### src/rtl/max7219_rx.sv
// max7219_rx
// Receive-side decoder for a daisy chain of NDEV MAX7219 LED drivers.
// It synchronizes the serial link (din/sclk/load) and shifts in 16*NDEV-bit
// frames. Each frame is latched on the LOAD rising edge and then emitted
// one 16-bit word per clock, device 0 (nearest the driver) first.
// Register writes update a shadow row image and per-device shutdown bits.
//
// Ports:
//   clk, rst_n          system clock, asynchronous active-low reset
//   din, sclk, load     asynchronous serial inputs (data, clock, LOAD/CS)
//   word_valid          one-cycle strobe, word_dev/word_addr/word_data valid
//   word_dev            device index of the word (0 = nearest to driver)
//   word_addr           register address, word[11:8]
//   word_data           register data, word[7:0]
//   frame_done          one-cycle strobe after the last word of a good frame
//   frame_err           one-cycle strobe on a rejected frame
//   busy                high while a frame is being emitted
//   image               row shadow, image[dev*64+(addr-1)*8 +: 8]
//   shutdown_n          per-device shutdown register bit 0
module max7219_rx #(
    parameter int NDEV        = 4,
    parameter int SYNC_STAGES = 2,
    localparam int DEV_W      = (NDEV > 1) ? $clog2(NDEV) : 1
) (
    input  logic               clk,
    input  logic               rst_n,
    input  logic               din,
    input  logic               sclk,
    input  logic               load,
    output logic               word_valid,
    output logic [DEV_W-1:0]   word_dev,
    output logic [3:0]         word_addr,
    output logic [7:0]         word_data,
    output logic               frame_done,
    output logic               frame_err,
    output logic               busy,
    output logic [NDEV*64-1:0] image,
    output logic [NDEV-1:0]    shutdown_n
);

    localparam int FRAME_BITS = 16 * NDEV;
    localparam int CNT_W      = $clog2(FRAME_BITS + 2);

    typedef enum logic [1:0] {
        IDLE = 2'd0,
        EMIT = 2'd1,
        DONE = 2'd2
    } state_t;

    // ------------------------------------------------------------------
    // Input synchronizers and edge detection
    // ------------------------------------------------------------------
    logic [SYNC_STAGES-1:0] din_sync_reg;
    logic [SYNC_STAGES-1:0] sclk_sync_reg;
    logic [SYNC_STAGES-1:0] load_sync_reg;
    logic                   sclk_prev_reg;
    logic                   load_prev_reg;

    logic din_s;
    logic sclk_s;
    logic load_s;
    logic sclk_rise;
    logic load_rise;
    logic load_fall;

    // LOAD idles high, so its chain resets to 1: otherwise releasing reset
    // with load high would look like a LOAD rising edge and flag an error.
    always_ff @(posedge clk or negedge rst_n) begin
        if (!rst_n) begin
            din_sync_reg  <= '0;
            sclk_sync_reg <= '0;
            load_sync_reg <= '1;
            sclk_prev_reg <= 1'b0;
            load_prev_reg <= 1'b1;
        end else begin
            din_sync_reg  <= {din_sync_reg[SYNC_STAGES-2:0], din};
            sclk_sync_reg <= {sclk_sync_reg[SYNC_STAGES-2:0], sclk};
            load_sync_reg <= {load_sync_reg[SYNC_STAGES-2:0], load};
            sclk_prev_reg <= sclk_s;
            load_prev_reg <= load_s;
        end
    end

    assign din_s     = din_sync_reg[SYNC_STAGES-1];
    assign sclk_s    = sclk_sync_reg[SYNC_STAGES-1];
    assign load_s    = load_sync_reg[SYNC_STAGES-1];
    assign sclk_rise = sclk_s & ~sclk_prev_reg;
    assign load_rise = load_s & ~load_prev_reg;
    assign load_fall = ~load_s & load_prev_reg;

    // ------------------------------------------------------------------
    // Shift path (independent of the emission FSM)
    // ------------------------------------------------------------------
    logic [FRAME_BITS-1:0] shift_reg;
    logic [CNT_W-1:0]      bit_cnt_reg;

    always_ff @(posedge clk or negedge rst_n) begin
        if (!rst_n) begin
            shift_reg   <= '0;
            bit_cnt_reg <= '0;
        end else if (load_fall) begin
            // Only the count restarts; stale shift contents are harmless
            // because a good frame overwrites every bit.
            bit_cnt_reg <= '0;
        end else if (sclk_rise && !load_s) begin
            shift_reg <= {shift_reg[FRAME_BITS-2:0], din_s};
            // Saturate one past a full frame so over-long frames stay
            // distinguishable from exact ones.
            if (bit_cnt_reg != CNT_W'(FRAME_BITS + 1)) begin
                bit_cnt_reg <= bit_cnt_reg + 1'b1;
            end
        end
    end

    // ------------------------------------------------------------------
    // Emission FSM
    // ------------------------------------------------------------------
    state_t state_reg;
    state_t state_next;
    logic   frame_start;

    logic [FRAME_BITS-1:0] hold_reg;
    logic [DEV_W-1:0]      dev_cnt_reg;
    logic [15:0]           cur_word;

    assign frame_start = load_rise && (state_reg == IDLE)
                         && (bit_cnt_reg == CNT_W'(FRAME_BITS));

    always_ff @(posedge clk or negedge rst_n) begin
        if (!rst_n) begin
            state_reg <= IDLE;
        end else begin
            state_reg <= state_next;
        end
    end

    always_comb begin
        state_next = state_reg;
        case (state_reg)
            IDLE: if (frame_start) state_next = EMIT;
            EMIT: if (dev_cnt_reg == DEV_W'(NDEV - 1)) state_next = DONE;
            DONE: state_next = IDLE;
            default: state_next = IDLE;
        endcase
    end

    // Word for the device currently being emitted; device 0 is the last
    // word shifted, i.e. the least significant 16 bits of the hold register.
    always_comb begin
        cur_word = 16'h0000;
        for (int d = 0; d < NDEV; d++) begin
            if (dev_cnt_reg == DEV_W'(d)) begin
                cur_word = hold_reg[d*16 +: 16];
            end
        end
    end

    logic             word_valid_reg;
    logic [DEV_W-1:0] word_dev_reg;
    logic [3:0]       word_addr_reg;
    logic [7:0]       word_data_reg;
    logic             frame_done_reg;
    logic             frame_err_reg;

    always_ff @(posedge clk or negedge rst_n) begin
        if (!rst_n) begin
            hold_reg       <= '0;
            dev_cnt_reg    <= '0;
            word_valid_reg <= 1'b0;
            word_dev_reg   <= '0;
            word_addr_reg  <= 4'h0;
            word_data_reg  <= 8'h00;
            frame_done_reg <= 1'b0;
            frame_err_reg  <= 1'b0;
        end else begin
            word_valid_reg <= 1'b0;
            frame_done_reg <= (state_reg == DONE);
            // A LOAD rise that does not start a frame is either a bad bit
            // count or an overrun of a frame still being emitted.
            frame_err_reg  <= load_rise && !frame_start;
            if (frame_start) begin
                hold_reg    <= shift_reg;
                dev_cnt_reg <= '0;
            end
            if (state_reg == EMIT) begin
                word_valid_reg <= 1'b1;
                word_dev_reg   <= dev_cnt_reg;
                word_addr_reg  <= cur_word[11:8];
                word_data_reg  <= cur_word[7:0];
                dev_cnt_reg    <= dev_cnt_reg + 1'b1;
            end
        end
    end

    // ------------------------------------------------------------------
    // Per-device register file; writes take the registered word so they
    // become visible the cycle after its word_valid strobe.
    // ------------------------------------------------------------------
    generate
        for (genvar gi = 0; gi < NDEV; gi++) begin : g_dev
            logic [63:0] rows_reg;
            logic        sd_reg;

            always_ff @(posedge clk or negedge rst_n) begin
                if (!rst_n) begin
                    rows_reg <= '0;
                    sd_reg   <= 1'b0;
                end else if (word_valid_reg && word_dev_reg == DEV_W'(gi)) begin
                    for (int r = 0; r < 8; r++) begin
                        if (word_addr_reg == 4'(r + 1)) begin
                            rows_reg[r*8 +: 8] <= word_data_reg;
                        end
                    end
                    if (word_addr_reg == 4'hC) begin
                        sd_reg <= word_data_reg[0];
                    end
                end
            end

            assign image[gi*64 +: 64] = rows_reg;
            assign shutdown_n[gi]     = sd_reg;
        end
    endgenerate

    assign word_valid = word_valid_reg;
    assign word_dev   = word_dev_reg;
    assign word_addr  = word_addr_reg;
    assign word_data  = word_data_reg;
    assign frame_done = frame_done_reg;
    assign frame_err  = frame_err_reg;
    assign busy       = (state_reg != IDLE);

endmodule

### config.mk
export PLATFORM = asap7
export DESIGN_NAME = max7219_rx
export DESIGN_NICKNAME = d
export VERILOG_FILES = /design/src/rtl/max7219_rx.sv
export SDC_FILE = /design/constraint.sdc
export NUM_CORES = 1
export LEC_CHECK = 0
export BUFFER_PORTS_ARGS = -buffer_cell BUFx3_ASAP7_75t_R
export CORE_MARGIN = 1.2
export CORE_UTILIZATION = 42
export CORNER = TC
export CTS_BUF_LIST = BUFx4_ASAP7_75t_R
export CTS_CLUSTER_SIZE = 8
export DETAILED_ROUTE_END_ITERATION = 10
export PLACE_DENSITY = 0.72
export SETUP_SLACK_MARGIN = 15.0
export SYNTH_ARGS = -nofsm -noshare
export SYNTH_HDL_FRONTEND = slang
export SYNTH_SLANG_ARGS = --single-unit
### constraint.sdc
# times in ps, capacitances in fF
create_clock -name clk -period 570 [get_ports clk]
set_input_delay 114 -clock clk [delete_from_list [all_inputs] [get_ports clk]]
set_output_delay 114 -clock clk [all_outputs]
set_load 1 [all_outputs]
## Word-level counts from Yosys, hierarchy flattened

Cells that the tools add are included.

| storage, ports and cells | value |
|---|---|
| output and inout bits | 278 |
| bits in registers | 416 |
| word-level logic and storage cells | 151 |

| operators by class | value |
|---|---|
| multiplexer cells | 13 |
| reduce and logical (&&, ||, !) cells | 56 |
| eq/ne operators | 21 |
| bitwise operators | 7 |
| add/subtract/negate cells | 2 |

Operator list:

| kind | count |
|---|---|
| 2-bit AND reduction | 39 |
| 12-bit two-way mux | 4 |
| 7-bit two-way mux | 3 |
| 4-bit by 3-bit == test with 1-bit output, second input constant | 4 |
| 2-bit == test, second input constant | 5 |
| 4-bit by 2-bit == test with 1-bit output, second input constant | 2 |
| 4-bit == test, second input constant | 2 |
| 1-bit logical AND | 8 |
| 2-bit two-way mux | 4 |
| 2-bit nonzero test | 4 |
| 7-bit by 1-bit adder with 7-bit output, second input constant | 1 |
| 7-bit == test, second input constant | 1 |
| 7-bit inequality test, second input constant | 1 |
| 2-bit by 1-bit == test with 1-bit output, second input constant | 3 |
| 2-bit logical NOT | 3 |
| 4-bit by 1-bit == test with 1-bit output, second input constant | 1 |
| 2-bit inequality test, second input constant | 2 |
| 1-bit inverter | 4 |
| 2-bit one-hot mux with 2 select lines | 1 |
| 1-bit bitwise AND | 3 |
| 2-bit by 1-bit adder with 2-bit output, second input constant | 1 |
| 1-bit logical NOT | 2 |
| 1-bit two-way mux | 1 |

## Logic depth before layout (Yosys ltp)

Gate-level depths: netlist (run 1).

| logic depth | value |
|---|---|
| depth after elaboration | 6 |
| depth in mapped cells | 7 |

## Least setup slack after synthesis (run 1)

No wires, ideal clock.

| timing | value |
|---|---|
| path type | register to register |
| start | register bit_cnt_reg[1] |
| end | register hold_reg[10] |
| cell stages (with the launch flop) | 8 |
| data required time | 546.6 ps |
| buffers on the path | 3 |
| setup slack | 320.0 ps |
| data arrival time | 226.6 ps |
| path through | DFFASRHQNx1 -> AND4x1 -> AND3x1 -> BUFx6f -> NAND2x2 -> BUFx6f -> BUFx12f -> AOI21x1 |

| between the ends | value |
|---|---|
| longest elaborated chain between the ends | 2 |

RTL lines:

| item | line | RTL |
|---|---|---|
| from (decl) | 95 | `logic [CNT_W-1:0] bit_cnt_reg;` |
| from (signal assigned) | 110 | `bit_cnt_reg <= bit_cnt_reg + 1'b1;` |
| 7-bit == test | 127 | `&& (bit_cnt_reg == CNT_W'(FRAME_BITS));` |
| 1-bit logical AND | 127 |  |
| to (signal assigned) | 182 | `hold_reg <= shift_reg;` |
| to (decl) | 122 | `logic [FRAME_BITS-1:0] hold_reg;` |

Every way passes these cells.
A chain may end at the register's enable or synchronous reset.

## Final worst setup path (run 1)

| timing | value |
|---|---|
| start | register word_data_reg[0], in the netlist word_data[0] |
| end | output word_data[0] |

RTL lines:

| item | line | RTL |
|---|---|---|
| from (decl) | 161 | `logic [7:0] word_data_reg;` |
| from (signal assigned) | 189 | `word_data_reg <= cur_word[7:0];` |
| to (decl) | 33 | `output logic [7:0] word_data,` |

No word-level cell between the ends.

==> metrics.md, run 1 <==
| Metric | Value |
|---|---|
| Status | `complete, no violations` |
| DR pass1 iterations | `4` |
| Slowest CP cell | `DFFASRHQNx1` |
| Clock skew | `9.86 ps` |
| Sink Count | `404` |
| Final Slew Violations | `0` |
| Final total power | `1290 uW` |
| Adder-Cell Fraction of Synth Area | `0` |
| Avg WL per Cell | `2.43 microns` |
| Fmax | `2210 MHz` |
| Slew HR | `0.169` |
| Synthesized area per cell | `0.153 sq um` |
| Top cell by count, worst path | `BUFx3` |
| Largest net degree at the start of global routing | `127` |
| Largest family of logic cells by synthesized area | `compound AO/OA/AOI/OAI gates` |
| IO buf count | `282` |
| Final TNS setup | `0 ps` |
| Sequential area share after synthesis | `0.576` |
| Average vias per placed instance | `7.10` |
| Layout cell share with drive strength beyond 1 | `0.310` |
| Commonest cells after routing, fill and taps aside | `DFFASRHQNx1 (404), TIEHIx1 (404), BUFx3 (307)` |
| # H-tree levels | `3` |
| Worst min-delay path category | `in -> async` |
| Die outline height | `27.6 microns` |
| # rows | `92` |
| Syn-to-layout area delta | `19.9%` |
| Root Buffer | `BUFx4` |
| Worst-margin pin slew | `266 ps` |
| Slowest stage delay, CP | `107 ps` |
| Post-DP HPWL | `4.46 mm` |
| Core footprint | `624 sq um` |
| Count of final setup violators | `0` |
| Simple-Gate Fraction of Synth Area | `0.103` |
| DR iter-0 viols | `550` |
| Tmin final | `453 ps` |
| Post-route M2 wirelength | `2.23 mm` |
| Maximum capacitance violations | `0` |
| Die area | `760 sq um` |
| M4 routed WL | `922 microns` |
| Hold slack | `19.8 ps` |
| Critical path class | `reg -> out` |
| Flop and latch count out of synthesis | `404` |
| Gr usage total | `0.101` |
| CP Data Arrival Time | `339 ps` |
| Gp weighted congestion | `0.581` |
| Synth unique cells | `31` |
| First-pass GRT wire length | `9.75 mm` |
| RSZ-0062 raised after global routing | `false` |
| Bufs on Longest Clock Path | `3` |
| Die X | `27.6 microns` |
| Final period util | `0.795` |
| DRC viols | `0` |
| Post-layout nets | `2405` |
| Setup Buffers After CTS | `0` |
| Post-Syn Area | `266 sq um` |
| Worst path cell trace | `INVx1 > BUFx3 > BUFx3` |
| Worst R2R Setup Slack | `193 ps` |
| Final wirelength | `6.49 mm` |
| Worst Setup Start Kind | `register` |
| Number of flip-flops under the largest register name | `256` |
| Power Density | `4040 nW/um^2` |
| Synth warn | `1` |
| Clock power frac | `0.475` |
| Crit path max fanout | `28` |
| Util after Layout | `0.511` |
| Post-synthesis compound-gate area fraction | `0.232` |
| XOR/XNOR Fraction of Synth Area | `0.000603` |
| Detail Route M3 WL | `3.14 mm` |
| Final hold viol count | `0` |
| GRT overflow | `0` |
| P_sw | `392 uW` |
| Net Sw Frac | `0.304` |
| Clock Pin Slew Worst Setup and Hold Paths | `17 ps` |
| Number of global-route vias before repair | `16639` |
| I/O Pins | `283` |
| # diodes | `0` |
| CP endpoint kind | `output port` |
| Post-route ant nets | `0` |
| Leakage power | `0.273 uW` |
| VDD IR-drop max | `1.36 mV` |
| Synth Instances | `1740` |
| Starting Density | `0.427` |
| Sequential share of power | `0.464` |
| Combinational fraction of design power | `0.061` |
| CTS tree | `done` |
| Num CTS Buffers | `72` |
| P_int | `897 uW` |
| Worst skew pair latency | `108 ps` |
| Via count | `18921` |
| Critical Path RT | `456 ps` |
==> layout make-up <==
type                       instances  area (sq um)
fill                            3012           305
sequential                       404           153
multi-input combinational        909          89.2
timing repair buffer             317          28.5
tie                              404          17.7
inverter                         292          12.9
clock buffer                      99          10.1
tap                              231          6.74
clock inverter                    10         0.671
==> worst paths after layout <==
check,cells past startpoint,start,to
max,3,word_data[0],word_data[0]
min,2,rst_n,g_dev[1].rows_reg[37]
max reg2reg,5,word_addr[1],g_dev[3].rows_reg[53]
min reg2reg,1,sclk_sync_reg[0],sclk_sync_reg[1]
max in group asynchronous,4,rst_n,g_dev[2].rows_reg[26]
min in group clk,2,load,load_sync_reg[0]
==> worst max-delay path, delay by kind of cell (launching register included) <==
family | cells | cell delay [ps]
buffers and inverters | 3 | 104
flip-flops | 1 | 107
==> what timing repair did <==
action	CTS	global route
endpoints found under the hold margin	0	11
gates resized for setup	0	0
hold buffers	0	4
==> kinds of logic after synthesis <==
kind of cell,Yosys count
buffers and inverters,426
other,1
and+or+nand+nor,304
xor gates and xnor gates,1
AOI/OAI and AO/OA,604
DFF,404
==> synthesized netlist by cell type <==
| master | instances | share of area |
|---|---|---|
| AND2x2 | 92 | 0.030 |
| AND3x1 | 112 | 0.037 |
| AND4x1 | 9 | 0.0035 |
| AND5x1 | 1 | 0.00044 |
| AND5x2 | 2 | 0.0022 |
| AO21x1 | 203 | 0.067 |
| AO221x1 | 11 | 0.0060 |
| AO32x1 | 1 | 0.00044 |
| AOI21x1 | 161 | 0.071 |
| BUFx12f | 1 | 0.00099 |
| BUFx2 | 93 | 0.025 |
| BUFx3 | 36 | 0.012 |
| BUFx6f | 4 | 0.0022 |
| DFFASRHQNx1 | 404 | 0.58 |
| INVx1 | 286 | 0.047 |
| INVx2 | 4 | 0.00088 |
| INVx3 | 2 | 0.00055 |
| NAND2x1 | 71 | 0.023 |
| NAND2x2 | 1 | 0.00055 |
| NOR2x1 | 6 | 0.0020 |
| NOR3x1 | 1 | 0.00060 |
| OA211x2 | 1 | 0.00044 |
| OA21x2 | 223 | 0.086 |
| OA222x2 | 1 | 0.00066 |
| OAI21x1 | 3 | 0.0013 |
| OR2x2 | 1 | 0.00033 |
| OR3x1 | 5 | 0.0016 |
| OR4x1 | 1 | 0.00038 |
| OR5x1 | 2 | 0.00088 |
| TIEHIx1 | 1 | 0.00016 |
| XNOR2x2 | 1 | 0.00060 |
==> routing by layer <==
metal,global-route usage,up-vias,part of all wire
M2,0.242,10545,0.34
M5,0.0242,0,0.031
M3,0.199,1620,0.48
M4,0.0318,229,0.14
M1,-,6527,-
M7,0,-,0
M6,0,0,0
==> metrics by stage <==
stage	instances	area, sq um	setup slack, ps
5_1_grt	2666	319	96.3
3_3_place_gp	2552	307	207
3_5_place_dp	2552	307	199
2_1_floorplan	2143	284	320
6_report	2666	319	117
4_1_cts	2661	318	112
==> power by group through the flow <==
stage / sequential, uW / combinational, uW / clock (uW)
floorplan: 606 / 55.3 / 0
global placement: 612 / 74.8 / 0
detailed placement: 612 / 76.0 / 0
CTS: 598 / 76.1 / 613
global route: 601 / 84.3 / 646
finish: 598 / 78.3 / 613
Power figures use the tool's default switching activity.
==> inputs of run 2 (changes only) <==
==> constraint.sdc (replaced) <==
# times in ps, capacitances in fF
create_clock -name clk -period 420 [get_ports clk]
set_input_delay 84 -clock clk [delete_from_list [all_inputs] [get_ports clk]]
set_output_delay 84 -clock clk [all_outputs]
set_load 1 [all_outputs]
==> run 2 against run 1 <==
  * Flip-flop and latch count is the same
  * Final cell count grew 0.94%
  * Non-clock buffer count grew 14
  * Worst hold slack lost 6.7 ps
  * Setup slack lost 77 ps
  * First-iteration DRC count shrank 29%
  * Via count grew 0.18%
  * Clock skew grew 0.17 ps
  * Critical path depth shrank 1
  * Die area is the same
  * Total power grew 38%
  * Global-route usage is essentially flat
==> metrics.md, run 2 (synthesis gave the netlist of run 1 again) <==
| Metric | Value |
|---|---|
| Critical path startpoint | `word_data[6]` |
| Count of final setup violators | `0 (unchanged)` |
| Sequential cell area | `153 sq um (unchanged)` |
| Final Slew Violations | `0 (unchanged)` |
| Tmin final | `380 ps` |
| Crit path max fanout | `11 (-61%)` |
| Fmax | `2630 MHz` |
| VDD IR-drop max | `1.87 mV (+37%)` |
| Sink Count | `404 (unchanged)` |
| Slew HR | `0.362 (+0.193)` |
| Final worst-path setup slack | `39.8 ps (-76.8 ps)` |
| Worst Setup Start Kind | `register` |
| Gr usage total | `0.101 (+0.000289)` |
| Layout cell share with drive strength beyond 1 | `0.317 (+0.00783)` |
| Root Buffer | `BUFx4` |
| Worst skew pair latency | `106 ps (-2 ps)` |
| Average vias per placed instance | `7.04 (-0.75%)` |
| Bufs on Longest Clock Path | `3 (unchanged)` |
| Min-Delay Path Depth | `3` |
| Final hold viol count | `0 (unchanged)` |
| CP endpoint kind | `output port` |
| Worst r2r path cells | `4 (-1)` |
| # diodes | `0 (unchanged)` |
| Final TNS setup | `0 ps (unchanged)` |
| Power Density | `5530 nW/um^2 (+37%)` |
| Post-DP HPWL | `4.48 mm (+0.52%)` |
| Number of flip-flops under the largest register name | `256 (unchanged)` |
| Clock skew | `10.0 ps (+0.170 ps)` |
| Post-layout nets | `2419 (+0.58%)` |
| Worst min-delay path category | `in -> reg` |
| IO buf count | `282 (unchanged)` |
| Die outline height | `27.6 microns (unchanged)` |
| Avg WL per Cell | `2.41 microns (-1.0%)` |
| Dpl ws | `98.5 ps (-100 ps)` |
| # rows | `92 (unchanged)` |
| Status | `complete, no violations` |
| Critical Path RT | `336 ps (-120 ps)` |
| Final wirelength | `6.48 mm (about the same)` |
| Leakage power | `0.276 uW (+1.3%)` |
| Post-route ant nets | `0 (unchanged)` |
| Hold Crit Endpoint | `load_sync_reg[0]` |
| Starting Density | `0.427 (unchanged)` |
| First-pass GRT wire length | `9.85 mm (+1.1%)` |
| Clock Pin Slew Worst Setup and Hold Paths | `17 ps (about the same)` |
| I/O Pins | `283 (unchanged)` |
| Via count | `18956 (+0.18%)` |
| GRT overflow | `0 (unchanged)` |
| Final period util | `0.905` |
| Die X | `27.6 microns (unchanged)` |
| FF-to-FF End | `g_dev[0].rows_reg[24]` |
| Maximum capacitance violations | `0 (unchanged)` |
| Syn-to-layout area delta | `20.6%` |
| Die area | `760 sq um (unchanged)` |
| Core footprint | `624 sq um (unchanged)` |
| RSZ-0062 raised after global routing | `false` |
| Commonest cells after routing, fill and taps aside | `DFFASRHQNx1 (404), TIEHIx1 (404), BUFx3 (311)` |
| Number of global-route vias before repair | `16928 (+1.7%)` |
| Fillers | `3007 (-0.17%)` |
| CP Data Arrival Time | `296 ps (-43 ps)` |
| Num CTS Buffers | `72 (unchanged)` |
| DRC viols | `0 (unchanged)` |
| CTS tree | `done` |
| FF-to-FF Start | `word_dev[0]` |
| Gp weighted congestion | `0.587 (+0.96%)` |
| Multi-input gate area | `89.2 sq um (unchanged)` |
| Worst Hold Launch | `load` |
| Worst R2R Setup Slack | `81 ps (-113 ps)` |
| # H-tree levels | `3 (unchanged)` |
| DR pass1 iterations | `4 (unchanged)` |
| Largest net degree at the start of global routing | `78 (-39%)` |
| Worst-margin pin slew | `204 ps (-61.7 ps)` |
| Critical path class | `reg -> out` |
| DR iter-0 viols | `392 (-29%)` |
[run 2: changes by cell type in the layout (fill, tap and decap cells not counted), sizes merged]
| cell | change |
|---|---|
| INV | +9 |
| BUF | +16 |
[run 2: per-stage QoR]
stage,std cells,power (uW),instance area [sq um],util,hold slack (ps)
finish,2691,1770,321,0.514,13.1
global route,2691,1830,321,0.514,0.0119
CTS,2690,1780,321,0.514,5.90
detailed placement,2561,934,308,0.494,47.0
global placement,2561,930,308,0.494,47.1
floorplan,2143,897,284,-,46.6
[run 2: repair_timing]
item | in CTS | in global routing
hold buffers | 9 | 0
gates resized for setup | 2 | 0
setup endpoints to repair | 2 | 1
hold endpoints to repair | 50 | 0
setup buffers | 0 | 1
[run 2: worst max-delay path by stage]
stage | cells past startpoint | slack (ps) | end
after CTS | 2 | 21 | word_data[3]
after detailed placement | 5 | 98 | g_dev[0].rows_reg[60]
after floorplan | 7 | 170 | hold_reg[10]
after global routing | 2 | 24 | word_data[6]
final | 2 | 40 | word_data[6]
after global placement | 5 | 105 | g_dev[0].rows_reg[60]
[run 2: critical path: stages (launching register included)]
cell	delay [ps]
DFFASRHQNx1	111
INVx2	46
BUFx3	32
[run 2: layout make-up]
cell class | count | share of cell area
Inverter | 292 | 0.0403
Sequential cell | 404 | 0.478
Clock inverter | 19 | 0.00382
Tie cell | 404 | 0.0551
Timing Repair Buffer | 331 | 0.0921
Multi-Input combinational cell | 909 | 0.278
Tap cell | 231 | 0.0210
Clock buffer | 101 | 0.0321
[run 2: metal layers]
metal  wire length [microns]  track usage  vias up  part of all wire
M1                         -            -     6566                 -
M3                      3110        0.199     1552              0.48
M5                       237       0.0268        0             0.037
M4                       992       0.0365      242              0.15
M6                         0            0        0                 0
M7                         0            0        -                 0
M2                      2140        0.236    10596              0.33
[run 2: power by group]
group          internal [uW]  switching, uW
clock network            438            418
logic                   31.6           73.3
registers                761           50.5
total                   1230            542
==> inputs of run 3 (changes only) <==
--- a/config.mk
+++ b/config.mk
@@ -5,14 +5,13 @@
 export SDC_FILE = /design/constraint.sdc
 export NUM_CORES = 1
 export LEC_CHECK = 0
-export BUFFER_PORTS_ARGS = -buffer_cell BUFx3_ASAP7_75t_R
 export CORE_MARGIN = 1.2
 export CORE_UTILIZATION = 42
 export CORNER = TC
 export CTS_BUF_LIST = BUFx4_ASAP7_75t_R
 export CTS_CLUSTER_SIZE = 8
 export DETAILED_ROUTE_END_ITERATION = 10
-export PLACE_DENSITY = 0.72
+export DONT_BUFFER_PORTS = 1
 export SETUP_SLACK_MARGIN = 15.0
 export SYNTH_ARGS = -nofsm -noshare
 export SYNTH_HDL_FRONTEND = slang
==> run 3 against run 2 <==
  * First-iteration DRC count rose by 18%
  * Register-to-register slack worse by 2 ps
  * Global-route usage is 0.14 points lower
  * Worst hold slack improved by 3.1 ps
  * Count of clock-buffer cells in the layout decreased by 1
  * Final cell count down 9.9%
  * Total power is 0.68% lower
  * Design area fell by 7.0%
  * Sequential share of layout area increased by 3.6 points
  * Critical path type unchanged
==> metrics.md, run 3 (synthesis gave the netlist of run 1 again) <==
| Metric | Value |
|---|---|
| Final TNS setup | `0 ps (unchanged)` |
| Sink Count | `404 (unchanged)` |
| Final Slew Violations | `0 (unchanged)` |
| Commonest cells after routing, fill and taps aside | `DFFASRHQNx1 (404), TIEHIx1 (404), INVx1 (285)` |
| Post-route cell area | `298 sq um (-7.0%)` |
| Post-route ant nets | `0 (unchanged)` |
| # H-tree levels | `3 (unchanged)` |
| Slew HR | `0.120 (-0.242)` |
| Critical Path RT | `336 ps (about the same)` |
| M4 routed WL | `864 microns (-13%)` |
| DR iter-0 viols | `462 (+18%)` |
| Largest net degree at the start of global routing | `179 (+130%)` |
| Leakage power | `0.226 uW (-18%)` |
| Status | `complete, no violations` |
| Slowest CP cell | `DFFASRHQNx1` |
| Detail Route M3 WL | `3.10 mm (-0.19%)` |
| Number of global-route vias before repair | `15420 (-8.9%)` |
| Slowest stage delay, CP | `110 ps (about the same)` |
| Worst r2r path cells | `4 (unchanged)` |
| Worst min-delay path category | `in -> reg` |
| Num CTS Buffers | `73 (+1.4%)` |
| Gp weighted congestion | `0.569 (-3.0%)` |
| CP endpoint kind | `output port` |
| Layout cell share with drive strength beyond 1 | `0.234 (-0.0832)` |
| Die outline height | `27.6 microns (unchanged)` |
| CTS tree | `done` |
| Post-layout nets | `2160 (-11%)` |
| Dpl cell area | `286 sq um (-7.3%)` |
| Worst path bufs/invs | `1 (-1)` |
| Clock Pin Slew Worst Setup and Hold Paths | `18 ps (about the same)` |
| Critical path class | `reg -> out` |
| DR pass1 iterations | `4 (unchanged)` |
| GRT overflow | `0 (unchanged)` |
| Crit path depth | `1 (-1)` |
| Avg WL per Cell | `2.64 microns (+9.8%)` |
| Bufs on Longest Clock Path | `3 (unchanged)` |
| CP Capture Point | `word_data[4]` |
| Worst skew pair latency | `104 ps (-2 ps)` |
| Post-DP HPWL | `4.35 mm (-3.1%)` |
| Worst path cell trace | `INVx2` |
| Fillers | `3154 (+4.9%)` |
| Final worst-path setup slack | `48.6 ps (+8.83 ps)` |
| # rows | `92 (unchanged)` |
| DRC viols | `0 (unchanged)` |
| Worst R2R Setup Slack | `78 ps (-2 ps)` |
| IO buf count | `0 (-100%)` |
| Critical path startpoint | `word_data[4]` |
| Post-route M2 wirelength | `2.18 mm (+1.9%)` |
| Final wirelength | `6.41 mm (-1.0%)` |
| Dpl ws | `87.3 ps (-11.2 ps)` |
| Crit-path leading delay family | `flip-flops` |
| Worst-margin pin slew | `282 ps (+77.4 ps)` |
| CP Data Arrival Time | `287 ps (-9 ps)` |
| I/O Pins | `283 (unchanged)` |
| Number of flip-flops under the largest register name | `256 (unchanged)` |
| RSZ-0062 raised after global routing | `false` |
| Tmin final | `371 ps (-8.83 ps)` |
| Via count | `17550 (-7.4%)` |
| Root Buffer | `BUFx4` |
| # diodes | `0 (unchanged)` |
| Final total power | `1760 uW (-0.68%)` |
| Average vias per placed instance | `7.24 (+2.7%)` |
| Clock skew | `8.69 ps (-1.34 ps)` |
| Core footprint | `624 sq um (unchanged)` |
| FF-to-FF Start | `word_addr[3]` |
| Syn-to-layout area delta | `12.1%` |
| Worst Setup Start Kind | `register` |
| Die area | `760 sq um (unchanged)` |
| Gr usage total | `0.0996 (-0.00136)` |
| Final hold viol count | `0 (unchanged)` |
| Count of final setup violators | `0 (unchanged)` |
| Crit path max fanout | `11 (unchanged)` |
| Die X | `27.6 microns (unchanged)` |
| Starting Density | `0.427 (unchanged)` |
| Power Density | `5900 nW/um^2 (+6.8%)` |
| First-pass GRT wire length | `9.53 mm (-3.2%)` |
| Maximum capacitance violations | `0 (unchanged)` |
| Setup Buffers After CTS | `0 (unchanged)` |
| Fmax | `2690 MHz (+2.4%)` |
| VDD IR-drop max | `1.55 mV (-17%)` |
| FF-to-FF End | `g_dev[1].rows_reg[10]` |
| Final period util | `0.884 (-0.0210)` |
-- run 3: report_power, final --
part	total, uW	internal, uW	switching (uW)
Sequential	812	761	51.3
Combinational	106	32.9	72.5
Clock	842	430	412
-- run 3: layer usage --
metal	share of wire	vias up	GRT usage
M7	0	-	0
M6	0	2	0
M5	0.041	6	0.0277
M4	0.13	261	0.0445
M3	0.48	1211	0.198
M2	0.34	10029	0.221
M1	-	6041	-
-- run 3: cell type report --
class / count / area, sq um / share of cell area
Multi-Input combinational cell: 909 / 89.2 / 0.299
Timing Repair Buffer: 71 / 7.61 / 0.0255
Inverter: 292 / 12.9 / 0.0432
Clock buffer: 100 / 10.2 / 0.0342
Tie cell: 404 / 17.7 / 0.0592
Clock inverter: 14 / 0.889 / 0.00298
Tap cell: 231 / 6.74 / 0.0226
Sequential cell: 404 / 153 / 0.513
-- run 3: worst min path at each step --
| stage | slack, ps | start | depth (start not counted) | end |
|---|---|---|---|---|
| after floorplan | 47 | din_sync_reg[0] | 1 | din_sync_reg[1] |
| after detailed placement | 47 | load_sync_reg[0] | 1 | load_sync_reg[1] |
| after CTS | 7 | load | 3 | load_sync_reg[0] |
| final | 16 | load | 3 | load_sync_reg[0] |
| after global routing | 3 | load | 3 | load_sync_reg[0] |
| after global placement | 47 | load_sync_reg[0] | 1 | load_sync_reg[1] |
-- run 3: repair_timing --
item | 4_1_cts | 5_1_grt
endpoints found under the setup margin | 1 | 0
hold buffers | 11 | 0
hold endpoints to repair | 60 | 0
-- run 3: metrics by stage --
step | hold WS [ps] | util | instances
final | 16.2 | 0.478 | 2425
after floorplan | 46.6 | - | 2143
after detailed placement | 47.3 | 0.458 | 2299
after global routing | 3.34 | 0.478 | 2425
after CTS | 6.84 | 0.478 | 2424
after global placement | 46.8 | 0.458 | 2299
